==> config.mk <==
export PLATFORM = ihp-sg13g2
export DESIGN_NAME = dut_ifc
export DESIGN_NICKNAME = d
export VERILOG_FILES = /design/src/rtl/dut_ifc.sv
export SDC_FILE = /design/constraint.sdc
export NUM_CORES = 1
export LEC_CHECK = 0
export BUFFER_PORTS_ARGS = -buffer_cell sg13g2_buf_1
export CORE_ASPECT_RATIO = 1.5
export CORE_MARGIN = 25
export CORE_UTILIZATION = 40
export DETAILED_ROUTE_END_ITERATION = 16
export GPL_ROUTABILITY_DRIVEN = 0
export PLACE_DENSITY = 0.56
export SYNTH_ARGS = -nofsm -noshare
export SYNTH_HDL_FRONTEND = slang
export SYNTH_SLANG_ARGS = --single-unit
==> constraint.sdc <==
create_clock -name CLK -period 1.95 [get_ports CLK]
set_clock_uncertainty 0.05 [all_clocks]
set_input_delay 0.39 -clock CLK [delete_from_list [all_inputs] [get_ports CLK]]
set_output_delay 0.39 -clock CLK [all_outputs]
set_load 0.05 [all_outputs]
==> src/rtl/dut_ifc.sv <==
// Byte-stream packet gate: length tokens release bytes from an input FIFO to the output port.
// Optional macro DUT_CHECKSUM_EN adds a per-packet XOR checksum register at 0x10.
module dut_ifc #(
  parameter int DIN_DEPTH = 8,
  parameter int LEN_DEPTH = 2
) (
  input  logic        CLK,
  input  logic        RST_N,
  input  logic [7:0]  din_value,
  input  logic        din_en,
  output logic        din_rdy,
  input  logic        dout_en,
  output logic [7:0]  dout_value,
  output logic        dout_rdy,
  input  logic [7:0]  len_value,
  input  logic        len_en,
  output logic        len_rdy,
  input  logic [7:0]  cfg_address,
  input  logic [31:0] cfg_data_in,
  input  logic        cfg_op,
  input  logic        cfg_en,
  output logic [31:0] cfg_data_out,
  output logic        cfg_rdy
);

  localparam int DAW = $clog2(DIN_DEPTH);
  localparam int LAW = $clog2(LEN_DEPTH);
  localparam int DCW = DAW + 1;
  localparam int LCW = LAW + 1;

  typedef enum logic {S_IDLE = 1'b0, S_PASS = 1'b1} state_t;

  state_t         r_state;
  state_t         w_state_nxt;
  logic           r_live;
  logic           r_ctrl_en;
  logic [7:0]     r_remaining;
  logic [31:0]    r_pkt_cnt;
  logic [31:0]    r_byte_cnt;

  logic [7:0]     r_din_mem [DIN_DEPTH];
  logic [DAW-1:0] r_din_wp, r_din_rp;
  logic [DCW-1:0] r_din_cnt;
  logic [7:0]     r_len_mem [LEN_DEPTH];
  logic [LAW-1:0] r_len_wp, r_len_rp;
  logic [LCW-1:0] r_len_cnt;

  logic           w_din_push, w_dout_pop, w_len_push, w_len_pop, w_last;
  logic           w_cfg_wr, w_clr, w_dout_rdy;
  logic [7:0]     w_len_head;
  logic [31:0]    w_status, w_cksum;
  logic           w_unused;

  // Ready outputs stay low until the first clock after reset release.
  always_ff @(posedge CLK or negedge RST_N) begin
    if (!RST_N) r_live <= 1'b0;
    else        r_live <= 1'b1;
  end

  assign din_rdy    = r_live && (r_din_cnt != DCW'(DIN_DEPTH));
  assign len_rdy    = r_live && (r_len_cnt != LCW'(LEN_DEPTH));
  assign cfg_rdy    = r_live;
  assign w_din_push = din_en && din_rdy;
  assign w_len_push = len_en && len_rdy;
  assign w_len_head = r_len_mem[r_len_rp];
  assign dout_rdy   = w_dout_rdy;
  assign dout_value = w_dout_rdy ? r_din_mem[r_din_rp] : 8'h00;
  assign w_dout_pop = dout_en && w_dout_rdy;
  assign w_last     = w_dout_pop && (r_remaining == 8'd1);
  assign w_cfg_wr   = cfg_en && cfg_rdy && cfg_op;
  assign w_clr      = w_cfg_wr && (cfg_address == 8'h00) && cfg_data_in[1];
  assign w_unused   = &{1'b0, cfg_data_in[31:2]};

  always_ff @(posedge CLK) begin
    if (w_din_push) r_din_mem[r_din_wp] <= din_value;
    if (w_len_push) r_len_mem[r_len_wp] <= len_value;
  end

  always_ff @(posedge CLK or negedge RST_N) begin
    if (!RST_N) begin
      r_din_wp  <= '0;
      r_din_rp  <= '0;
      r_din_cnt <= '0;
      r_len_wp  <= '0;
      r_len_rp  <= '0;
      r_len_cnt <= '0;
    end else begin
      if (w_din_push) r_din_wp <= r_din_wp + DAW'(1);
      if (w_dout_pop) r_din_rp <= r_din_rp + DAW'(1);
      if (w_din_push && !w_dout_pop)      r_din_cnt <= r_din_cnt + DCW'(1);
      else if (!w_din_push && w_dout_pop) r_din_cnt <= r_din_cnt - DCW'(1);
      if (w_len_push) r_len_wp <= r_len_wp + LAW'(1);
      if (w_len_pop)  r_len_rp <= r_len_rp + LAW'(1);
      if (w_len_push && !w_len_pop)      r_len_cnt <= r_len_cnt + LCW'(1);
      else if (!w_len_push && w_len_pop) r_len_cnt <= r_len_cnt - LCW'(1);
    end
  end

  always_ff @(posedge CLK or negedge RST_N) begin
    if (!RST_N) r_state <= S_IDLE;
    else        r_state <= w_state_nxt;
  end

  // Zero-length tokens are popped in IDLE but never enter PASS.
  always_comb begin
    w_state_nxt = r_state;
    w_len_pop   = 1'b0;
    w_dout_rdy  = 1'b0;
    case (r_state)
      S_IDLE: begin
        if (r_live && r_ctrl_en && (r_len_cnt != '0)) begin
          w_len_pop = 1'b1;
          if (w_len_head != 8'd0) w_state_nxt = S_PASS;
        end
      end
      S_PASS: begin
        w_dout_rdy = (r_din_cnt != '0);
        if (w_dout_rdy && dout_en && (r_remaining == 8'd1)) w_state_nxt = S_IDLE;
      end
      default: w_state_nxt = S_IDLE;
    endcase
  end

  always_ff @(posedge CLK or negedge RST_N) begin
    if (!RST_N) begin
      r_remaining <= 8'd0;
      r_ctrl_en   <= 1'b1;
      r_pkt_cnt   <= '0;
      r_byte_cnt  <= '0;
    end else begin
      if (w_len_pop)       r_remaining <= w_len_head;
      else if (w_dout_pop) r_remaining <= r_remaining - 8'd1;
      if (w_cfg_wr && (cfg_address == 8'h00)) r_ctrl_en <= cfg_data_in[0];
      if (w_clr)       r_pkt_cnt <= '0;
      else if (w_last) r_pkt_cnt <= r_pkt_cnt + 32'd1;
      if (w_clr)           r_byte_cnt <= '0;
      else if (w_dout_pop) r_byte_cnt <= r_byte_cnt + 32'd1;
    end
  end

`ifdef DUT_CHECKSUM_EN
  logic [7:0] r_ck_acc;
  logic [7:0] r_cksum;

  always_ff @(posedge CLK or negedge RST_N) begin
    if (!RST_N) begin
      r_ck_acc <= 8'h00;
      r_cksum  <= 8'h00;
    end else begin
      if (w_dout_pop) r_ck_acc <= w_last ? 8'h00 : (r_ck_acc ^ dout_value);
      if (w_clr)       r_cksum <= 8'h00;
      else if (w_last) r_cksum <= r_ck_acc ^ dout_value;
    end
  end
  assign w_cksum = {24'h0, r_cksum};
`else
  assign w_cksum = 32'h0;
`endif

  assign w_status = {15'h0, (r_state == S_PASS), 8'(r_len_cnt), 8'(r_din_cnt)};

  always_comb begin
    cfg_data_out = 32'h0;
    if (r_live) begin
      case (cfg_address)
        8'h00:   cfg_data_out = {31'h0, r_ctrl_en};
        8'h04:   cfg_data_out = w_status;
        8'h08:   cfg_data_out = r_pkt_cnt;
        8'h0C:   cfg_data_out = r_byte_cnt;
        8'h10:   cfg_data_out = w_cksum;
        default: cfg_data_out = 32'h0;
      endcase
    end
  end

endmodule

* Yosys cells after proc, flatten, opt, wreduce, memory -nomap -nowiden
Memories as Yosys holds them, arrays and structs flattened.
Index checks and enable logic that the tools add are counted.
Widths: inputs -> output; s select.
** Storage, ports and cells
- Register bits :: 89
- RAM bits :: 80
- Output and inout port bits :: 44
- Memories kept :: 2
** Cells by class
- $add $sub $neg :: 11
- Eq/ne operators :: 6
- Mux-type cells :: 24
- Bitwise operators :: 1
- Reduce and logical (&&, ||, !) cells :: 31
** Memories
- r_din_mem :: words 8, width 8, read ports 1, clocked after Yosys merged registers in 0, write ports 1, RTL line 41 : logic [7:0] r_din_mem [DIN_DEPTH];
- r_len_mem :: words 2, width 8, read ports 1, clocked after Yosys merged registers in 0, write ports 1, RTL line 44 : logic [7:0] r_len_mem [LEN_DEPTH];
** Operators by type and width (number)
- $mux 32 :: 5
- $pmux 32 s4 :: 1
- $add 32x1->32 const B :: 2
- $mux 8 :: 3
- $logic_and 1x1->1 :: 18
- $eq 8x4->1 const B :: 2
- $reduce_bool 2->1 :: 6
- $mux 1 :: 10
- $eq 8x1->1 const B :: 1
- $eq 8x3->1 const B :: 1
- $logic_not 8->1 :: 1
- $mux 4 :: 2
- $reduce_bool 8->1 :: 1
- $sub 8x1->8 const B :: 1
- $add 3x1->3 const B :: 2
- $add 4x1->4 const B :: 1
- $logic_not 1->1 :: 4
- $mux 2 :: 2
- $ne 4x4->1 const B :: 1
- $reduce_bool 4->1 :: 1
- $sub 4x1->4 const B :: 1
- $add 1x1->1 const B :: 2
- $add 2x1->2 const B :: 1
- $ne 2x2->1 const B :: 1
- 3 further kinds :: 3

* Longest topological paths before layout
Gate-level depths: netlist of the first run.
- Word-level depth :: 7
- Depth in mapped cells :: 9

* Least setup slack after synthesis of the first run
No wires, ideal clock.
- Kind :: input port to output port
- Start :: input port cfg_address[6]
- End :: output port cfg_data_out[18]
- Arrival :: 1.603 ns
- Data required time :: 1.510 ns
- Slack :: -0.093 ns
- Stages on the path :: 8
- Cells stage by stage :: nor4_1 > and2_1 > buf_1 > and3_1 > buf_1 > buf_1 > a22oi_1 > nor2_1
** On the way
- Word-level cells in the longest chain between the ends :: 3
- Elaborated cells between the ends (all ways) :: 6
- Those cells by class :: eq/ne: 3; mux: 2; reduce/logical: 1
** Ends and longest elaborated chain
- start: declaration :: RTL line 18 : input logic [7:0] cfg_address,
- $eq 8x3->1 (tied with other cells) :: RTL line 165 : case (cfg_address)
- $pmux 32 s4 (*) :: RTL line 165
- $mux 32 (*) :: RTL line 164 : if (r_live) begin
- end: declaration :: RTL line 22 : output logic [31:0] cfg_data_out,
Every way passes the cells marked *; elsewhere a longest branch is shown, timed or not.

* Worst setup path after layout of the first run
- Start :: input port cfg_address[6]
- End :: output port cfg_data_out[20]
The elaborated chain is that of the path after synthesis.

==> results.cfg, run 1 <==
[worst_setup_path]
cp-start-kind = input port
critical_path_required_ns = 1.51
path_class = in2out
register_to_register_setup_slack_ns = 0.34
critical_path.endpoint_type = output pin
worst-endpoint-arrival_ns = 1.41
largest_fanout_on_the_critical_path = 7

[timing]
timing.fmax_mhz = 540.9
slew_viol_final = 0
fin_worst_hold_slack_ns = 0.1058
worst_slew_pin_slew_ns = 0.5624
setup_repair_after_global_routing_missed_its_margin = false
min_period_ns = 1.849
slew_headroom_pct = 77.57
hold_violations = 0
number_of_max_fanout_violations_in_the_final_report = 1
finalCritPeriodShare_pct = 94.81
report.final.setup_viol = 0

[layout]
postLayoutCoreUtil_pct = 48.74
final_design_area_no_fill_mm2 = 0.01966
area_growth_pct = 20.29
nets = 1147
most_frequent_cells_in_the_layout = 169 x dfrbpq_1, 107 x buf_1, 102 x mux2_1, 81 x tiehi, 76 x nor2_1
layout_commonest_cell = dfrbpq_1
layout-drive-gt1-share_pct = 12.83
num_antenna_cells = 0

[synthesis]
share_of_synthesized_area_occupied_by_flip_flops_and_latches_pct = 50.66
synth.yosys.warnings = 1
yosysUniqueCellTypes = 38
dominantRegCellSynth = dfrbpq_1
syn_area_mm2 = 0.01634
synthesis.area_per_instance_um2 = 18.76
synth_cells = 871
synth_area_leader_cell = dfrbpq_1
synth.top_cell.area_share_pct = 50.66
synth_seq_cells = 169
synth.top_cells.by_area = dfrbpq_1 51%, mux2_1 11%, nor2_1 4.3%, xnor2_1 4.0%, mux4_1 4.0%

[routing]
total_wire_length_after_detailed_routing_um = 30140
detail_route.vias_per_cell = 6.028
vias = 6577
drc_errors = 0
drt_iter0_markers = 323
ant_nets = 0
firstDrtPassIters = 4
routedWlPerCell_um = 27.63

[run]
drv_cap = 0

[clock_tree]
cts.reportedPaths.clkPinSlew_ns = 0.03
cts_root_buf = buf_8
cts_inserted_buffers = 49
tritoncts = built
clk-insertion-delay-late_ns = 0.37
cts-root-to-sink-buffers = 3
cts_sinks = 169
cts.hold.buffers_added = 0
h-tree-depth = 5

[placement]
port_buffers = 76
dp_hpwl_um = 22780
postPlaceCellArea_mm2 = 0.01804

[grt]
grt.overflow.total = 0
grt_util_all_layers_pct = 6.430
global_route_wire_length_before_repair_um = 47330
pin_count_of_the_biggest_net_entering_global_routing = 17
initial_antenna_violation_count = 0
vias_in_the_first_global_route = 7007

[die]
die_height_um = 297.6
die-width_um = 215.0
die_area_mm2 = 0.06399
tap-cell-count = 0
initial_utilization_pct = 40.52
rows = 65
pin_count = 107
core_area_mm2 = 0.04033

[status]
status = finished, violations left
failing_checks = max-fanout violations

[pwr]
leakagePower_nw = 1414
vdd_ir_drop_max_uv = 9196
power.density_cell_area_mw_per_mm2 = 651.6

[hold_path]
worstHoldPathType = in2reg
## where the power goes
part | internal [mW] | total [mW] | switching (mW)
sequential | 6.12 | 6.59 | 0.475
combinational | 1.46 | 2.64 | 1.18
clock | 2.45 | 3.58 | 1.14
## metal layers
metal	GRT usage, %	wire length, um	vias to the layer above
Metal1	-	-	3555
Metal2	16.25	16630	2962
Metal3	10.03	13200	60
Metal4	0	307	0
Metal5	0	0	-
## logic make-up (layout without fill, tap and decap cells)
group / Yosys count / in the layout / synth area share (%)
other: 1 / 81 / 0.04441
AO/OA/AOI/OAI: 100 / 100 / 6.065
multiplexers: 119 / 119 / 15.29
flip-flops: 169 / 169 / 50.66
buffers and inverters: 108 / 248 / 5.329
XOR/XNOR: 55 / 55 / 4.885
AND/OR/NAND/NOR: 319 / 319 / 17.73
## synthesized netlist by cell type (2+ instances only)
master and count:
buf_1 68, xor2_1 10, xnor2_1 45, nand3_1 24
inv_1 24, or3_1 13, buf_2 8, nor2b_1 16
o21ai_1 22, nor3_1 24, nand4_1 18, or4_1 2
a221oi_1 3, a21oi_1 40, a22oi_1 33, buf_8 3
and4_1 7, buf_4 4, nor4_1 26, dfrbpq_1 169
nor2_1 96, nand2b_1 17, mux2_1 102, mux4_1 17
nand2_1 43, or2_1 7, nand3b_1 3, and2_1 10
and3_1 7, nor4_2 2
## what timing repair did
| action | CTS | global route |
|---|---|---|
| pin swaps | 0 | 1 |
| resized for setup | 8 | 10 |
| setup buffers | 0 | 1 |
| endpoints found under the setup margin | 25 | 29 |
| gates cloned | 0 | 0 |
## flip-flops by register name, indices dropped and copies added (netlist names), 3 cells and up
signal,count
r_byte_cnt,32
r_din_cnt,4
r_din_mem,64
r_din_rp,3
r_din_wp,3
r_len_mem,16
r_pkt_cnt,32
r_remaining,8
## through the flow
stage,TNS (ns),power (mW),setup slack [ns],instances
2_1_floorplan,0,8.521,0.03343,951
3_3_place_gp,-0.06638,9.224,-0.02461,1032
3_5_place_dp,-0.1049,9.255,-0.03489,1032
4_1_cts,0,12.89,0.002600,1090
5_1_grt,0,13.35,0.005957,1091
6_report,0,12.81,0.1011,1091
## critical path, stage by stage
cell     delay, ns
buf_1         0.06
nor4_2        0.15
and2_1        0.13
and3_2        0.23
buf_2         0.12
a22oi_1       0.13
nor2_2        0.09
buf_8         0.10
## final timing paths
| check | endpoint | from | cells after the start |
|---|---|---|---|
| setup / recovery | cfg_data_out[20] | cfg_address[6] | 8 |
| hold / removal | r_ctrl_en | cfg_data_in[0] | 2 |
| setup reg to reg | r_pkt_cnt[17] | r_remaining[0] | 7 |
| hold reg to reg | r_len_wp | r_len_wp | 1 |
| max in group asynchronous | r_byte_cnt[14] | RST_N | 3 |
| min in group asynchronous | r_byte_cnt[26] | RST_N | 1 |
## layout make-up
type | instances | area (um2)
fill | 2316 | 20670
sequential | 169 | 8279
multi-input combinational | 593 | 7287
timing repair buffer | 166 | 1823
clock buffer | 49 | 1504
tie | 81 | 587.9
inverter | 24 | 130.6
clock inverter | 9 | 48.99
Note: power is estimated with default switching activity, not from simulation.
==> inputs of run 2 (changes only) <==
BUFFER_PORTS_ARGS = -buffer_cell sg13g2_buf_2   (was -buffer_cell sg13g2_buf_1)
==> run 2 against run 1 <==
Against the previous run: largest power group unchanged; the run still ends with max-fanout violations unresolved; highest routed layer is now Metal5; clock-buffer cell count did not move; non-clock buffer count is 12 higher; sequential cell count did not move; wire length is 1.9% higher; sequential share of layout area increased by 0.53 points; cell count is 1.1% higher; utilization down 0.59 points; maximum frequency about the same; sequential power about the same; total power shrank 0.75%; critical endpoint is now cfg_data_out[19].
==> results.cfg, run 2 (same netlist as run 1, synthesis figures left out) <==
[status]
status = finished, violations left
failing_checks = max-fanout violations

[worst_setup_path]
number_of_cells_traversed_by_the_worst_register_to_register_path = 6
largest_fanout_on_the_critical_path = 7
worst-endpoint-arrival_ns = 1.41
path_class = in2out
critical_path_required_ns = 1.51
critical_path.endpoint_type = output pin
register_to_register_setup_slack_ns = 0.32
crit-reg2reg-launch = r_pkt_cnt[1]
cp-start-kind = input port
r2r_end = r_pkt_cnt[20]

[grt]
grt.overflow.total = 0
vias_in_the_first_global_route = 7179
initial_antenna_violation_count = 0
global_route_wire_length_before_repair_um = 47680
grt_util_all_layers_pct = 6.526
pin_count_of_the_biggest_net_entering_global_routing = 17

[routing]
drc_errors = 0
detail_route.vias_per_cell = 6.025
firstDrtPassIters = 4
total_wire_length_after_detailed_routing_um = 30730
routedWlPerCell_um = 27.86
vias = 6646
drt_iter0_markers = 307
ant_nets = 0

[layout]
largest-register = r_din_mem
final_design_area_no_fill_mm2 = 0.01942
largest_reg_flops = 64
layout_commonest_cell = dfrbpq_1
finalNonFillerCells = 1103
num_antenna_cells = 0
most_frequent_cells_in_the_layout = 168 x dfrbpq_1, 102 x mux2_1, 84 x buf_1, 81 x tiehi, 80 x buf_2
n_fill_cell = 2357
nets = 1159
layout-drive-gt1-share_pct = 15.78
layout_top_registers = r_din_mem: 64 flops, r_byte_cnt: 32 flops, r_pkt_cnt: 32 flops
area_growth_pct = 18.83

[hold_path]
timing.hold.worst.start = cfg_data_in[0]
worst_hold_path.endpoint = r_ctrl_en
worst_hold_path.num_cells = 2
worstHoldPathType = in2reg

[clock_tree]
cts-root-to-sink-buffers = 3
cts.reportedPaths.clkPinSlew_ns = 0.03
h-tree-depth = 5
tritoncts = built
cts_root_buf = buf_8
cts_sinks = 169
clk-insertion-delay-late_ns = 0.38
cts_inserted_buffers = 49

[die]
initial_utilization_pct = 40.52
die-width_um = 215.0
rows = 65
die_height_um = 297.6
core_area_mm2 = 0.04033
tap-cell-count = 0
die_area_mm2 = 0.06399
pin_count = 107

[timing]
slew_viol_final = 0
finalCritPeriodShare_pct = 94.72
worst_slew_pin_slew_ns = 0.4929
number_of_max_fanout_violations_in_the_final_report = 1
min_period_ns = 1.847
hold_violations = 0
slew_headroom_pct = 80.34
timing.fmax_mhz = 541.4
fin_worst_hold_slack_ns = 0.09699
report.final.setup_viol = 0
tns_ns = 0
setup_repair_after_global_routing_missed_its_margin = false

[pwr]
vdd_ir_drop_max_uv = 8597
power.density_cell_area_mw_per_mm2 = 654.7
leakagePower_nw = 1415

[placement]
port_buffers = 76
placedCellCount = 1039
postPlaceCellArea_mm2 = 0.01775
dp_hpwl_um = 23060

[run]
drv_cap = 0
[run 2: area by class of cell]
cell class	count	area [um2]	area share, %
tie	81	587.9	3.027
inverter	24	132.5	0.6820
timing repair buffer	178	1593	8.203
clock buffer	49	1504	7.745
sequential	169	8281	42.64
clock inverter	9	48.99	0.2522
multi-input combinational	593	7274	37.45
[run 2: stage by stage]
step	util, %	setup slack, ns	total power [mW]
floorplan	-	0.03343	8.521
global placement	44.00	0.007694	9.138
detailed placement	44.00	-0.004216	9.174
CTS	47.92	0.0009059	12.80
global route	48.15	0.003011	13.26
finish	48.15	0.1029	12.72
[run 2: report_power, final]
| group | total, mW | internal, mW | switching, mW |
|---|---|---|---|
| registers | 6.61 | 6.12 | 0.492 |
| logic | 2.52 | 1.36 | 1.15 |
| clock network | 3.59 | 2.45 | 1.14 |
[run 2: timing repair]
item,4_1_cts,5_1_grt
setup endpoints to repair,16,23
hold buffers,0,0
setup buffers,0,6
gates cloned,0,0
gates resized for setup,7,6
[run 2: worst max-delay path, stage by stage]
cell     delay (ns)
buf_2          0.06
nor4_2         0.15
nand2_1        0.10
nor3_1         0.11
buf_4          0.16
buf_2          0.10
a22oi_1        0.12
nor2_2         0.07
buf_2          0.15
[run 2: worst max path at each step]
stage	startpoint	slack, ns	cells after the start	endpoint
after floorplan	cfg_address[6]	0.03	8	cfg_data_out[18]
after global placement	cfg_address[6]	0.008	9	cfg_data_out[23]
after detailed placement	cfg_address[6]	-0.004	9	cfg_data_out[22]
after CTS	cfg_address[6]	0.0009	9	cfg_data_out[23]
after global routing	r_din_rp[1]	0.003	5	dout_value[0]
final	cfg_address[6]	0.10	9	cfg_data_out[19]
[run 2: routing by layer]
metal	wire length, um	track usage (%)	vias up
Metal1	-	-	3582
Metal5	2	0	-
Metal4	326	0	2
Metal2	16950	16.17	3009
Metal3	13440	10.44	53
